--- src/rtl/matrix_mem_arbiter.sv ---
// matrix_mem_arbiter
// Shares the single-port matrix RAM (slots A, B, C, scratch) between the
// user port and matrix_alu. It arbitrates round-robin, translates
// slot/row/col into a RAM address, and registers the winning request into
// the RAM stage. Read data is tagged with the requester and returned
// two cycles after the transfer.
// Optional feature: define MATRIX_MEM_ARB_BOUNDS_CHECK_EN to suppress
// out-of-range accesses, return zero for them, and raise a sticky arb_err.
module matrix_mem_arbiter #(
    parameter int DATA_W    = 16,
    parameter int MAX_DIM   = 5,
    parameter int NUM_SLOTS = 4,
    parameter int SLOT_W    = 2,
    parameter int IDX_W     = 3,
    parameter int ADDR_W    = 7
) (
    input  logic              sys_clk_in,
    input  logic              sys_rst_n,
    input  logic              usr_req,
    input  logic              usr_we,
    input  logic [SLOT_W-1:0] usr_slot,
    input  logic [IDX_W-1:0]  usr_row,
    input  logic [IDX_W-1:0]  usr_col,
    input  logic [DATA_W-1:0] usr_wdata,
    output logic              usr_gnt,
    output logic              usr_rd_valid,
    output logic [DATA_W-1:0] usr_rd_data,
    input  logic              alu_req,
    input  logic              alu_we,
    input  logic [SLOT_W-1:0] alu_slot,
    input  logic [IDX_W-1:0]  alu_row,
    input  logic [IDX_W-1:0]  alu_col,
    input  logic [DATA_W-1:0] alu_wdata,
    output logic              alu_gnt,
    output logic              alu_rd_valid,
    output logic [DATA_W-1:0] alu_rd_data,
    output logic              mem_en,
    output logic              mem_we,
    output logic [ADDR_W-1:0] mem_addr,
    output logic [DATA_W-1:0] mem_wdata,
    input  logic [DATA_W-1:0] mem_rdata,
    output logic              arb_err
);

    // Address arithmetic is carried two bits wider than the RAM address so
    // the sum cannot wrap before the final truncation.
    localparam int AW2 = ADDR_W + 2;

    localparam logic OWNER_USR = 1'b0;
    localparam logic OWNER_ALU = 1'b1;

    // Linear RAM address of a matrix element, truncated to ADDR_W bits.
    function automatic logic [ADDR_W-1:0] calc_addr(
        input logic [SLOT_W-1:0] slot,
        input logic [IDX_W-1:0]  row,
        input logic [IDX_W-1:0]  col
    );
        return ADDR_W'(AW2'(slot) * AW2'(MAX_DIM * MAX_DIM)
                     + AW2'(row) * AW2'(MAX_DIM)
                     + AW2'(col));
    endfunction

`ifdef MATRIX_MEM_ARB_BOUNDS_CHECK_EN
    // True when any coordinate lies outside the matrix store.
    function automatic logic out_of_range(
        input logic [SLOT_W-1:0] slot,
        input logic [IDX_W-1:0]  row,
        input logic [IDX_W-1:0]  col
    );
        return (int'(row) >= MAX_DIM) || (int'(col) >= MAX_DIM)
            || (int'(slot) >= NUM_SLOTS);
    endfunction
`endif

    logic              last_owner_r;
    logic              usr_gnt_s;
    logic              alu_gnt_s;
    logic              xfer_s;
    logic              win_owner_s;
    logic              win_we_s;
    logic [SLOT_W-1:0] win_slot_s;
    logic [IDX_W-1:0]  win_row_s;
    logic [IDX_W-1:0]  win_col_s;
    logic [DATA_W-1:0] win_wdata_s;
    logic [ADDR_W-1:0] win_addr_s;
    logic              oob_s;

    logic              mem_en_r;
    logic              mem_we_r;
    logic [ADDR_W-1:0] mem_addr_r;
    logic [DATA_W-1:0] mem_wdata_r;
    logic              s1_rd_r;
    logic              s1_owner_r;
    logic              s1_zero_r;

    logic              usr_rd_valid_r;
    logic              alu_rd_valid_r;
    logic              s2_zero_r;
    logic [DATA_W-1:0] usr_rd_data_s;
    logic [DATA_W-1:0] alu_rd_data_s;

    // Grant decision: a lone requester wins; on conflict the side not
    // granted last time wins. Nothing is granted while reset is asserted.
    always_comb begin
        usr_gnt_s = 1'b0;
        alu_gnt_s = 1'b0;
        if (!sys_rst_n) begin
            usr_gnt_s = 1'b0;
            alu_gnt_s = 1'b0;
        end else begin
            case ({usr_req, alu_req})
                2'b10: usr_gnt_s = 1'b1;
                2'b01: alu_gnt_s = 1'b1;
                2'b11: begin
                    if (last_owner_r == OWNER_ALU) begin
                        usr_gnt_s = 1'b1;
                    end else begin
                        alu_gnt_s = 1'b1;
                    end
                end
                default: begin
                    usr_gnt_s = 1'b0;
                    alu_gnt_s = 1'b0;
                end
            endcase
        end
    end

    // Select the fields of the granted requester.
    always_comb begin
        xfer_s      = usr_gnt_s | alu_gnt_s;
        win_owner_s = OWNER_USR;
        win_we_s    = 1'b0;
        win_slot_s  = {SLOT_W{1'b0}};
        win_row_s   = {IDX_W{1'b0}};
        win_col_s   = {IDX_W{1'b0}};
        win_wdata_s = {DATA_W{1'b0}};
        if (usr_gnt_s) begin
            win_owner_s = OWNER_USR;
            win_we_s    = usr_we;
            win_slot_s  = usr_slot;
            win_row_s   = usr_row;
            win_col_s   = usr_col;
            win_wdata_s = usr_wdata;
        end else if (alu_gnt_s) begin
            win_owner_s = OWNER_ALU;
            win_we_s    = alu_we;
            win_slot_s  = alu_slot;
            win_row_s   = alu_row;
            win_col_s   = alu_col;
            win_wdata_s = alu_wdata;
        end else begin
            win_owner_s = OWNER_USR;
        end
    end

    // Translate the winner's coordinates into a RAM address.
    always_comb begin
        win_addr_s = calc_addr(win_slot_s, win_row_s, win_col_s);
    end

`ifdef MATRIX_MEM_ARB_BOUNDS_CHECK_EN
    assign oob_s = xfer_s & out_of_range(win_slot_s, win_row_s, win_col_s);
`else
    assign oob_s = 1'b0;
`endif

    // Request stage: register the winner into the RAM strobe and start the
    // owner/read tag pipeline; remember who was granted for round-robin.
    always_ff @(posedge sys_clk_in or negedge sys_rst_n) begin
        if (!sys_rst_n) begin
            mem_en_r     <= 1'b0;
            mem_we_r     <= 1'b0;
            mem_addr_r   <= {ADDR_W{1'b0}};
            mem_wdata_r  <= {DATA_W{1'b0}};
            s1_rd_r      <= 1'b0;
            s1_owner_r   <= OWNER_USR;
            s1_zero_r    <= 1'b0;
            last_owner_r <= OWNER_ALU;
        end else begin
            mem_en_r   <= xfer_s & ~oob_s;
            mem_we_r   <= xfer_s & ~oob_s & win_we_s;
            if (xfer_s && !oob_s) begin
                mem_addr_r  <= win_addr_s;
                mem_wdata_r <= win_wdata_s;
            end else begin
                mem_addr_r  <= {ADDR_W{1'b0}};
                mem_wdata_r <= {DATA_W{1'b0}};
            end
            s1_rd_r    <= xfer_s & ~win_we_s;
            s1_owner_r <= win_owner_s;
            s1_zero_r  <= oob_s;
            if (xfer_s) begin
                last_owner_r <= win_owner_s;
            end else begin
                last_owner_r <= last_owner_r;
            end
        end
    end

    // Return stage: the RAM answers one cycle after the strobe, so the tag
    // is advanced once more to mark which side owns the returning data.
    always_ff @(posedge sys_clk_in or negedge sys_rst_n) begin
        if (!sys_rst_n) begin
            usr_rd_valid_r <= 1'b0;
            alu_rd_valid_r <= 1'b0;
            s2_zero_r      <= 1'b0;
        end else begin
            usr_rd_valid_r <= s1_rd_r & (s1_owner_r == OWNER_USR);
            alu_rd_valid_r <= s1_rd_r & (s1_owner_r == OWNER_ALU);
            s2_zero_r      <= s1_zero_r;
        end
    end

    // Route RAM data to the owning side; idle or suppressed reads show 0.
    always_comb begin
        usr_rd_data_s = {DATA_W{1'b0}};
        alu_rd_data_s = {DATA_W{1'b0}};
        if (usr_rd_valid_r && !s2_zero_r) begin
            usr_rd_data_s = mem_rdata;
        end else begin
            usr_rd_data_s = {DATA_W{1'b0}};
        end
        if (alu_rd_valid_r && !s2_zero_r) begin
            alu_rd_data_s = mem_rdata;
        end else begin
            alu_rd_data_s = {DATA_W{1'b0}};
        end
    end

`ifdef MATRIX_MEM_ARB_BOUNDS_CHECK_EN
    logic arb_err_r;

    // Sticky error flag: set by any out-of-range transfer, cleared only by reset.
    always_ff @(posedge sys_clk_in or negedge sys_rst_n) begin
        if (!sys_rst_n) begin
            arb_err_r <= 1'b0;
        end else if (oob_s) begin
            arb_err_r <= 1'b1;
        end else begin
            arb_err_r <= arb_err_r;
        end
    end

    assign arb_err = arb_err_r;
`else
    assign arb_err = 1'b0;
`endif

    assign usr_gnt      = usr_gnt_s;
    assign alu_gnt      = alu_gnt_s;
    assign mem_en       = mem_en_r;
    assign mem_we       = mem_we_r;
    assign mem_addr     = mem_addr_r;
    assign mem_wdata    = mem_wdata_r;
    assign usr_rd_valid = usr_rd_valid_r;
    assign alu_rd_valid = alu_rd_valid_r;
    assign usr_rd_data  = usr_rd_data_s;
    assign alu_rd_data  = alu_rd_data_s;

endmodule

--- config.mk ---
export PLATFORM = ihp-sg13g2
export DESIGN_NAME = matrix_mem_arbiter
export DESIGN_NICKNAME = d
export VERILOG_FILES = /design/src/rtl/matrix_mem_arbiter.sv
export SDC_FILE = /design/constraint.sdc
export NUM_CORES = 1
export LEC_CHECK = 0
export BUFFER_PORTS_ARGS = -buffer_cell sg13g2_buf_4
export CORE_MARGIN = 18
export CORE_UTILIZATION = 45
export DETAILED_ROUTE_END_ITERATION = 10
export GPL_TIMING_DRIVEN = 1
export PLACE_DENSITY = 0.93
export SLEW_MARGIN = 20
export SYNTH_ARGS = -nofsm -noshare
export SYNTH_HDL_FRONTEND = slang
export SYNTH_SLANG_ARGS = --single-unit
--- constraint.sdc ---
create_clock -name sys_clk_in -period 1.7 [get_ports sys_clk_in]
set_input_delay 0.085 -clock sys_clk_in [delete_from_list [all_inputs] [get_ports sys_clk_in]]
set_output_delay 0.085 -clock sys_clk_in [all_outputs]
set_load 0.01 [all_outputs]
-- Word level (Yosys, flattened, before mapping)
Index checks and enable logic that the tools add are counted.
- word-level logic and storage cells: 45
- RAM bits: 0
- output and inout port bits: 62
- register bits after elaboration: 30
- latch bits: 0
- bits in read-only memories: 0
- memories: 0
- equal/unequal tests: 3
- reduce and logical (&&, ||, !) cells: 0
- bitwise gates (word level): 7
- div/mod/pow operators: 0
- shifts and indexed selects: 0
- multipliers: 2
- $add $sub $neg: 2
- mux-type cells: 22
- $lt $le $gt $ge: 0
- operators by type and width (kind ; number):
    16-bit two-way mux ; 5
    3-bit two-way mux ; 4
    1-bit two-way mux ; 8
    7-bit by 3-bit adder with 7-bit output ; 1
    7-bit by 6-bit adder with 7-bit output ; 1
    2-bit by 5-bit multiplier with 7-bit output, second input constant ; 1
    7-bit two-way mux ; 1
    3-bit by 3-bit multiplier with 6-bit output, second input constant ; 1
    1-bit bitwise AND ; 4
    2-bit equality test, second input constant ; 2
    2-bit two-way mux ; 2
    1-bit case mux with 2 select lines ; 2
    2-bit by 1-bit equality test with 1-bit output, second input constant ; 1
    1-bit NOT ; 2
    1-bit OR ; 1

-- Longest topological paths before layout
Gate-level depths: netlist of the first run.
- depth in word-level cells: 9
- gate-level depth with buffers: 11
- mapped depth without buffers: 9

-- Worst setup path after synthesis of the first run
No wires, ideal clock.
- path kind: register to register
- start point: register last_owner_r
- end point: register mem_addr_r[5], in the netlist mem_addr[5]
- cell stages (with the launch flop): 11
- required time: 1.575 ns
- setup slack: 0.248 ns
- arrival time: 1.327 ns
- cell sequence: dfrbpq_1 nand2b_2 buf_8 a22oi_1 xor2_1 mux2_1 nor2_1 a21oi_2 nor2_1 a21oi_2 xor2_1
- longest elaborated chain between the ends: 9
- elaborated cells on any way between the ends: 18
- those cells by class: 2 x add/sub; 2 x mul; 13 x mux; 1 x bitwise
- RTL lines (what ; RTL line ; RTL):
    start, declared ; 75 ; logic last_owner_r;
    start signal, assigned ; 194 ; last_owner_r <= win_owner_s;
    start signal, assigned ; 196 ; last_owner_r <= last_owner_r;
    1-bit two-way mux ; 115 ; if (last_owner_r == OWNER_ALU) begin
    1-bit case mux with 2 select lines ; 111 ; case ({usr_req, alu_req})
    1-bit two-way mux ; 107 ; if (!sys_rst_n) begin
    2-bit two-way mux or 3-bit two-way mux (tied branches) ; 145 ; end else if (alu_gnt_s) begin
    2-bit two-way mux or 3-bit two-way mux (tied branches) ; 138 ; if (usr_gnt_s) begin
    2-bit by 5-bit multiplier with 7-bit output or 3-bit by 3-bit multiplier with 6-bit output (tied branches) ; 58, 59 ;
    7-bit by 6-bit adder with 7-bit output ; 59 ; + AW2'(row) * AW2'(MAX_DIM)
    7-bit by 3-bit adder with 7-bit output ; 60 ; + AW2'(col));
    7-bit two-way mux * ; 183 ; if (xfer_s && !oob_s) begin
    end signal, assigned ; 174 ; mem_addr_r <= {ADDR_W{1'b0}};
    end signal, assigned ; 184 ; mem_addr_r <= win_addr_s;
    end signal, assigned ; 187 ; mem_addr_r <= {ADDR_W{1'b0}};
    end, declared ; 90 ; logic [ADDR_W-1:0] mem_addr_r;
Mark *: on every way between the ends. The rest lies on a longest branch, timed or not.
A chain may end at the register's enable or synchronous reset.

-- Worst setup path in the final report of the first run
Ends and elaborated chain as after synthesis.

==> flow_metrics.py, run 1 <==
metrics = {
    "clocking": {
        "root_buffer": "buf_4",
        "tritoncts.num_buffers": 9,
        "h-tree-depth": 3,
        "clockBufferDepth": 2,
        "ctsHoldBuffers": 0,
        "cts_tree": "built",
        "clk_pin_slew_worst_paths_ps": 40,
        "numClockSinks": 30,
        "clock_latency_ps": 220,
    },
    "yosys": {
        "synth_mux_area_frac": 0.0220,
        "synth_compound_area_frac": 0.142,
        "synthSimpleGateAreaFrac": 0.253,
        "yosys_warnings": 1,
        "ys_types": 29,
        "synth_cells": 220,
        "ys_seq_elements": 30,
        "synth_area_um2": 3300,
        "synth_comb_area_leader": "simple AND/OR/NAND/NOR gates",
        "synth-seq-area-share": 0.446,
        "avgSynthCellArea_um2": 15.0,
        "syn_nets": 290,
        "synthXorXnorAreaFrac": 0.0528,
    },
    "setup_path": {
        "cp-start-kind": "flop",
        "critPathTopFamily": "simple AND/OR/NAND/NOR gates",
        "crit_path_frequent_cell": "xor2_1",
        "crit_type": "flop to flop",
        "slowest_delay_ps": 200,
        "cp_num_buf_inv": 2,
        "path_max_fanout": 6,
        "crit_slowest_cell": "dfrbpq_1",
        "critical_path.cell_chain": "nand2b_2 -> buf_1 -> a22oi_1 -> buf_2 -> or2_1 -> o21ai_1 -> xor2_1 -> nand2_1 -> nor2_2 -> a21oi_2 -> xor2_1",
        "critPathArrivalTime_ps": 1680,
        "critPathRequiredTime_ps": 1790,
        "crit_path_end_kind": "flop",
    },
    "finish": {
        "fillers": 306,
        "final_common_cell": "buf_4",
        "syn_to_final_growth_pct": 64.0,
        "utilization": 0.766,
        "final_cell_mix": "buf_4 (139), and2_1 (48), dfrbpq_1 (30)",
        "drive_gt1_frac": 0.401,
        "antenna-diode-count": 0,
        "layout.nets": 447,
    },
    "drt": {
        "drc": 0,
        "vias_per_cell": 5.40,
        "dr.pass1.iters": 4,
        "routed_wl_mm": 10.2,
        "vias": 2034,
        "first_iter_violations": 132,
        "drt-wirelength-per-cell_um": 27.2,
        "antenna_left": 0,
    },
    "die": {
        "die_area_um2": 14800,
        "initial_core_util": 0.467,
        "core_um2": 7070,
        "die_x_um": 122,
        "nWellTaps": 0,
        "chipHeight_um": 122,
        "io_pins": 132,
        "fp-row-count": 22,
    },
    "timing": {
        "finalSetupViolCount": 0,
        "fmax_ghz": 0.629,
        "report.final.slew_viol_count": 0,
        "period_share": 0.935,
        "maxSlewHeadroom": 0.907,
        "worst_slew_pin_slew_ps": 232,
        "fin_setup_tns_ps": 0,
        "drv_fanout": 0,
        "rsz0062_at_grt": "false",
        "min_period_ps": 1590,
        "fin_ws_ps": 111,
        "skew_ps": 5.96,
        "hold_viol": 0,
    },
    "placement": {
        "place_congestion": 0.560,
        "dp_hpwl_mm": 8.26,
        "place_worst_setup_slack_ps": 89.9,
        "io_buffers": 130,
    },
    "min_path": {
        "hold_class": "input port to flop",
    },
    "flow_run": {
        "drv_cap": 0,
    },
    "power": {
        "power_density_nw_per_um2": 350,
        "ir_drop_uv": 1550,
        "p_leak_nw": 159,
        "power_mw": 1.89,
    },
    "global_routing": {
        "grt_pass1_wl_mm": 14.5,
        "grt_pass1_vias": 1988,
        "antenna_found_initial": 0,
        "grt_max_degree": 9,
        "grt_use_total": 0.0930,
        "gr-total-overflow": 0,
    },
    "outcome": {
        "status": "completed",
    },
}
[layer usage]
metal,global-route usage,routed length [um],vias to the layer above
Metal5,0,0,-
Metal4,0.0146,701,0
Metal3,0.131,4350,69
Metal2,0.241,5190,907
Metal1,-,-,1058
[metrics by stage]
step,instances,hold slack [ps],cell area (um^2)
floorplan,220,182,3300
global placement,360,230,5220
detailed placement,360,246,5220
CTS,371,39.9,5360
global route,377,25.2,5410
finish,377,40.8,5410
[sequential cells by signal (all words and copies together), names as in the netlist]
name and count:
mem_we 1, alu_rd_valid 1, s1_rd_r 1, mem_wdata 16
mem_addr 7, last_owner_r 1, s1_owner_r 1, usr_rd_valid 1
mem_en 1
[final timing paths]
| kind | endpoint | from | depth (start not counted) | slack [ps] |
|---|---|---|---|---|
| worst max register to register | mem_addr[5] | last_owner_r | 11 | 110 |
| min in group asynchronous | last_owner_r | sys_rst_n | 1 | 50 |
| worst min-delay path | mem_wdata[8] | usr_wdata[8] | 3 | 40 |
| max in group asynchronous | mem_wdata[3] | sys_rst_n | 3 | 1110 |
| worst max-delay path | mem_addr[5] | last_owner_r | 11 | 110 |
| worst min register to register | usr_rd_valid | s1_owner_r | 1 | 260 |
[power by group]
group | switching, mW | internal (mW) | total, mW
Sequential | 0.0162 | 1.04 | 1.06
Combinational | 0.213 | 0.264 | 0.477
Clock | 0.161 | 0.196 | 0.358
Total | 0.390 | 1.50 | 1.89
[tightest hold or removal path, delay by kind of cell]
kind,cells,cell delay [ps]
buffers and inverters,2,90
AOI/OAI and AO/OA,1,50
[layout make-up]
type | count | area [um^2] | share of cell area
Clock inverter | 2 | 10.9 | 0.00201
Sequential cell | 30 | 1470 | 0.272
Inverter | 21 | 114 | 0.0211
Timing Repair Buffer | 162 | 2120 | 0.393
Multi-Input combinational cell | 152 | 1550 | 0.287
Tie cell | 1 | 7.26 | 0.00134
Clock buffer | 9 | 131 | 0.0241
[kinds of logic after synthesis]
| group | count (synthesis) |
|---|---|
| buf+inv | 37 |
| mux | 4 |
| simple gates | 92 |
| compound gates | 44 |
| xor+xnor | 12 |
| other cells | 1 |
| flops | 30 |
[what timing repair did]
item / in CTS / in global routing
setup buffers: 0 / 6
gates resized for setup: 0 / 3
endpoints found under the hold margin: 0 / 0
endpoints found under the setup margin: 0 / 3
[cells in the mapped netlist, drive strengths merged]
master	number	area, um^2
and2	48	435
dfrbpq	30	1470
a22oi	27	293
inv	21	114
buf	16	158
nand2	16	123
nor2	11	79.8
o21ai	10	90.7
xnor2	7	102
a21oi	5	56.2
nand2b	5	61.7
xor2	5	72.6
mux2	4	72.6
nor2b	3	27.2
and3	2	25.4
nand3	2	18.1
a21o	1	12.7
a221oi	1	14.5
nand3b	1	12.7
nor3	1	16.3
nor4	1	10.9
or2	1	9.07
or4	1	14.5
tielo	1	7.26
No activity file was read; power rests on OpenSTA's default activity.
==> run 2: changes to the inputs <==
Settings changed: ABC_AREA set to 1, CORE_UTILIZATION 45 to 46, PLACE_DENSITY 0.93 to 0.92.
==> run 2 against run 1 <==
- hold slack lost 8.3 ps
- cell count grew 16%
- via count grew 9.1%
- utilization shrank 2.7 points
- synthesized cell count grew 31%
- count of clock-buffer cells in the layout is the same
- largest cell class unchanged
- critical path depth grew 3
- clock skew is essentially flat
- wire length shrank 3.3%
- worst setup slack gained 94 ps
- power shrank 2.3%
- sequential power is essentially flat
==> flow_metrics.py, run 2 <==
metrics = {
    "yosys": {
        "synth_cells": 289,
        "synth_area_um2": 3560,
        "synthTopCellsByCount": "nand2_1 (80), inv_1 (62), dfrbpq_1 (30)",
        "yosys.area.top_type": "dfrbpq_1",
        "synth_ff_type": "dfrbpq_1",
        "avgSynthCellArea_um2": 12.3,
        "synth.area.top_cells": "dfrbpq_1 (41%), nand2_1 (16%), inv_1 (9.5%)",
        "netlist.area_leader.share": 0.413,
        "syn_nets": 359,
        "post-synth-top-count-cell": "nand2_1",
        "synth-seq-area-share": 0.413,
        "yosys_warnings": 1,
        "ys_seq_elements": 30,
        "ys_types": 20,
    },
    "finish": {
        "drive_gt1_frac": 0.400,
        "utilization": 0.739,
        "finish.instance_area_um2": 5610,
        "final_common_cell": "buf_4",
        "instances_no_fill": 438,
        "antenna-diode-count": 0,
        "layout.nets": 508,
        "largest_reg_flops": 16,
        "fillers": 358,
        "final_cell_mix": "buf_4 (139), nand2_1 (80), inv_1 (64)",
        "syn_to_final_growth_pct": 57.7,
    },
    "outcome": {
        "status": "completed",
    },
    "die": {
        "nWellTaps": 0,
        "fp-row-count": 23,
        "initial_core_util": 0.468,
        "die_area_um2": 15400,
        "core_um2": 7600,
        "io_pins": 132,
        "die_x_um": 124,
        "chipHeight_um": 124,
    },
    "clocking": {
        "clock_latency_ps": 220,
        "ctsHoldBuffers": 0,
        "tritoncts.num_buffers": 9,
        "h-tree-depth": 3,
        "cts_tree": "built",
        "root_buffer": "buf_4",
        "numClockSinks": 30,
        "cts_resized": 0,
        "clk_pin_slew_worst_paths_ps": 40,
        "post-cts-setup-buffers": 0,
        "clockBufferDepth": 2,
    },
    "setup_path": {
        "critical_path.cell_chain": "nand2_2 -> nand2_2 -> buf_1 -> nor2b_2 -> nor2_2 -> nand2_2 -> nand3_1 -> nand3_1 -> a21oi_1 -> nor2_2 -> nand2_2 -> nand2_2 -> nand2_1 -> nand2_1",
        "crit_type": "flop to flop",
        "slowest_delay_ps": 220,
        "cp-start-kind": "flop",
        "cp_num_buf_inv": 1,
        "crit_path_frequent_cell": "nand2_2",
        "crit_slowest_cell": "dfrbpq_1",
        "path_max_fanout": 6,
        "critPathTopFamily": "simple AND/OR/NAND/NOR gates",
        "critPathRequiredTime_ps": 1800,
        "crit_path_end_kind": "flop",
        "critPathArrivalTime_ps": 1590,
    },
    "power": {
        "intPower_mw": 1.47,
        "p_comb_frac": 0.237,
        "ir_drop_uv": 2470,
        "clkPwrFrac": 0.192,
        "seq_power_share": 0.571,
        "switchingPower_mw": 0.377,
        "switching_share": 0.204,
        "p_leak_nw": 177,
        "power_density_nw_per_um2": 329,
    },
    "drt": {
        "vias_per_cell": 5.07,
        "routed_wl_mm": 9.90,
        "drt-wirelength-per-cell_um": 22.6,
        "first_iter_violations": 146,
        "dr.pass1.iters": 4,
        "antenna_left": 0,
        "drc": 0,
        "vias": 2219,
    },
    "global_routing": {
        "gr-total-overflow": 0,
        "grt_pass1_wl_mm": 15.0,
        "grt_pass1_vias": 2110,
        "grt_max_degree": 9,
        "antenna_found_initial": 0,
        "grt_use_total": 0.0886,
    },
    "flow_run": {
        "drv_cap": 0,
    },
    "timing": {
        "finalSetupViolCount": 0,
        "report.final.slew_viol_count": 0,
        "skew_ps": 5.66,
        "fin_setup_tns_ps": 0,
        "maxSlewHeadroom": 0.917,
        "drv_fanout": 0,
        "worst_slew_pin_slew_ps": 208,
        "rsz0062_at_grt": "false",
        "period_share": 0.880,
        "hold_viol": 0,
        "fin_ws_ps": 205,
        "min_period_ps": 1500,
        "fmax_ghz": 0.669,
    },
    "placement": {
        "place_congestion": 0.594,
        "placedCellCount": 427,
        "dp_hpwl_mm": 8.82,
        "placed_cell_area_um2": 5470,
        "io_buffers": 130,
        "place_worst_setup_slack_ps": 213,
    },
    "min_path": {
        "hold_class": "input port to flop",
    },
}
run 2: cell types whose count changed after synthesis, sizes merged, moves of 3 or more:
| cell | previous run | this run |
|---|---|---|
| a21oi | 5 | 8 |
| a22oi | 27 | 0 |
| and2 | 48 | 0 |
| buf | 16 | 7 |
| inv | 21 | 65 |
| mux2 | 4 | 0 |
| nand2 | 16 | 103 |
| nand2b | 5 | 2 |
| nand3 | 2 | 19 |
| nor2b | 3 | 13 |
| o21ai | 10 | 20 |
| xnor2 | 7 | 2 |
run 2: path summary, 6_finish.rpt:
kind                               from            to  slack [ps]  depth (start not counted)
setup / recovery           last_owner_r   mem_addr[6]         200                         14
hold / removal             alu_wdata[4]  mem_wdata[4]          30                          3
setup reg to reg           last_owner_r   mem_addr[6]         200                         14
hold reg to reg              s1_owner_r  usr_rd_valid         250                          1
max in group asynchronous     sys_rst_n        mem_en         800                          5
min in group asynchronous     sys_rst_n  mem_wdata[4]          80                          1
run 2: cell families after synthesis:
family                 count (synthesis)  synth area share
AND/OR/NAND/NOR                      152             0.364
buffers and inverters                 72             0.125
flip-flops                            30             0.413
AO/OA/AOI/OAI                         28            0.0714
XOR/XNOR                               6            0.0245
other                                  1           0.00204
run 2: per-layer routing:
layer,GRT usage,vias to the layer above,routed length (um)
Metal1,-,1180,-
Metal3,0.129,81,4210
Metal5,0,-,0
Metal4,0,0,411
Metal2,0.240,958,5280
run 2: worst register-to-register path, delay by kind of cell (launching register included):
family | cells | stage delay [ps]
AND/OR/NAND/NOR | 12 | 870
flip-flops | 1 | 220
buffers and inverters | 1 | 150
AO/OA/AOI/OAI | 1 | 150
run 2: power by group through the flow:
stage | Clock (mW) | Combinational (mW) | Sequential [mW]
global route | 0.394 | 0.473 | 1.06
finish | 0.355 | 0.438 | 1.06
global placement | 0 | 0.426 | 1.06
CTS | 0.365 | 0.439 | 1.06
floorplan | 0 | 0.164 | 1.08
detailed placement | 0 | 0.438 | 1.06
run 2: per-stage QoR:
stage / power (mW) / hold slack, ps
after floorplan: 1.24 / 182
after global routing: 1.93 / 19.4
final: 1.85 / 32.5
after global placement: 1.49 / 230
after CTS: 1.86 / 25.2
after detailed placement: 1.50 / 244
run 2: final cells by class:
class / instances / area, um^2 / area share
clock inverter: 2 / 10.9 / 0.00194
sequential: 30 / 1470 / 0.262
timing repair buffer: 145 / 2000 / 0.356
tie: 1 / 7.26 / 0.00129
multi-input combinational: 186 / 1630 / 0.291
inverter: 65 / 363 / 0.0647
clock buffer: 9 / 131 / 0.0233
==> run 3: changes to the inputs <==
Settings changed: PLACE_DENSITY 0.92 to not set, PLACE_DENSITY_LB_ADDON set to 0.25.
==> run 3 against run 2 <==
- first-iteration DRC count is 6.8% lower
- sequential cell count stayed put
- global-route usage is 0.31 points lower
- fmax is 0.57% higher
- cell count is 0.23% lower
- worst setup slack better by 8.5 ps
- non-clock buffer count is 1 lower
- highest routed layer unchanged
==> flow_metrics.py, run 3 (synthesis gave the netlist of run 2 again) <==
metrics = {
    "outcome": {
        "status": "completed",
    },
    "timing": {
        "drv_fanout": 0,
        "hold_viol": 0,
        "fin_setup_tns_ps": 0,
        "skew_ps": 2.66,
        "fmax_ghz": 0.673,
        "worst_slew_pin_slew_ps": 216,
        "maxSlewHeadroom": 0.914,
        "whs_ps": 34.1,
        "report.final.slew_viol_count": 0,
        "rsz0062_at_grt": "false",
        "min_period_ps": 1490,
        "finalSetupViolCount": 0,
        "period_share": 0.875,
    },
    "die": {
        "die_x_um": 124,
        "core_um2": 7600,
        "fp-row-count": 23,
        "initial_core_util": 0.468,
        "io_pins": 132,
        "chipHeight_um": 124,
        "die_area_um2": 15400,
        "nWellTaps": 0,
    },
    "power": {
        "power_density_nw_per_um2": 329,
        "switching_share": 0.203,
        "clkPwrFrac": 0.194,
        "seq_power_share": 0.573,
        "p_comb_frac": 0.234,
        "power_mw": 1.84,
        "p_leak_nw": 170,
        "intPower_mw": 1.47,
        "ir_drop_uv": 2450,
        "switchingPower_mw": 0.374,
    },
    "min_path": {
        "holdPathStages": 3,
        "hold_start": "alu_wdata[4]",
        "hold_end": "mem_wdata[4]",
        "hold_class": "input port to flop",
    },
    "clocking": {
        "clk_pin_slew_worst_paths_ps": 40,
        "tritoncts.num_buffers": 9,
        "cts_resized": 0,
        "clockBufferDepth": 2,
        "root_buffer": "buf_4",
        "ctsHoldBuffers": 0,
        "clock_latency_ps": 210,
        "numClockSinks": 30,
        "cts_tree": "built",
        "h-tree-depth": 3,
        "post-cts-setup-buffers": 0,
    },
    "finish": {
        "final_cell_mix": "buf_4 (139), nand2_1 (80), inv_1 (64)",
        "syn_to_final_growth_pct": 57.5,
        "antenna-diode-count": 0,
        "utilization": 0.738,
        "largest_reg_flops": 16,
        "instances_no_fill": 437,
        "layout.nets": 507,
        "final_common_cell": "buf_4",
        "drive_gt1_frac": 0.400,
    },
    "setup_path": {
        "cp_num_buf_inv": 1,
        "crit_path_end_kind": "flop",
        "r2r_cells": 13,
        "critical_path.cell_chain": "nand2_2 -> nand2_2 -> inv_1 -> a21oi_1 -> nand2_1 -> a21oi_1 -> nor2_2 -> a21oi_1 -> nor2_2 -> nand2_2 -> nand2_2 -> nand2_1 -> nand2_1",
        "r2r-start": "last_owner_r",
        "critPathTopFamily": "simple AND/OR/NAND/NOR gates",
        "critPathArrivalTime_ps": 1580,
        "rr_endpoint": "mem_addr[6]",
        "startpoint": "last_owner_r",
        "crit_slowest_cell": "dfrbpq_1",
        "reg2reg_slack_ps": 210,
        "cp-start-kind": "flop",
        "path_max_fanout": 8,
        "crit_path_frequent_cell": "nand2_2",
        "critPathRequiredTime_ps": 1790,
        "slowest_delay_ps": 220,
        "crit_type": "flop to flop",
    },
    "global_routing": {
        "grt_max_degree": 9,
        "grt_pass1_wl_mm": 14.7,
        "grt_pass1_vias": 2126,
        "gr-total-overflow": 0,
        "antenna_found_initial": 0,
        "grt_use_total": 0.0855,
    },
    "drt": {
        "dr.pass1.iters": 4,
        "routed_wl_mm": 9.54,
        "drc": 0,
        "antenna_left": 0,
        "vias": 2116,
        "first_iter_violations": 136,
        "drt-wirelength-per-cell_um": 21.8,
        "vias_per_cell": 4.84,
    },
    "placement": {
        "dp_hpwl_mm": 8.42,
        "io_buffers": 130,
        "place_congestion": 0.600,
        "placedCellCount": 426,
    },
    "flow_run": {
        "drv_cap": 0,
    },
}
## run 3: worst max-delay path by stage
stage | endpoint | slack, ps | cells after the start
2_1_floorplan | mem_addr[6] | 440 | 13
3_3_place_gp | mem_addr[6] | 290 | 15
3_5_place_dp | mem_addr[6] | 210 | 15
4_1_cts | mem_addr[6] | 220 | 13
5_1_grt | mem_addr[6] | 70 | 13
6_report | mem_addr[6] | 210 | 13
## run 3: area by class of cell
class / instances / area [um^2]
clock buffers: 9 / 131
clock inverters: 2 / 10.9
fillers: 388 / 1990
inverters: 65 / 363
multi-input cells: 186 / 1630
flip-flops and latches: 30 / 1470
tie cells: 1 / 7.26
repair buffers: 144 / 1990
## run 3: metrics by stage
stage,area [um^2],setup slack (ps)
after floorplan,3560,440
after global placement,5460,286
after detailed placement,5460,214
after CTS,5600,217
after global routing,5600,74.6
final,5600,213
## run 3: tightest hold or removal path, delay by kind of cell
kind / cells / cell delay, ps
buf+inv: 1 / 60
simple gates: 1 / 40
compound gates: 1 / 40
## run 3: power by group through the flow
stage               logic [mW]  clock network, mW  registers [mW]
finish                   0.431              0.357            1.06
global route             0.468              0.401            1.06
CTS                      0.434              0.366            1.06
detailed placement       0.432                  0            1.07
global placement         0.424                  0            1.06
floorplan                0.164                  0            1.08
## run 3: layer usage
layer | routed length, um | GRT usage | share of wire
Metal2 | 5140 | 0.223 | 0.54
Metal3 | 4190 | 0.130 | 0.44
Metal4 | 205 | 0.000610 | 0.021
Metal5 | 0 | 0 | 0
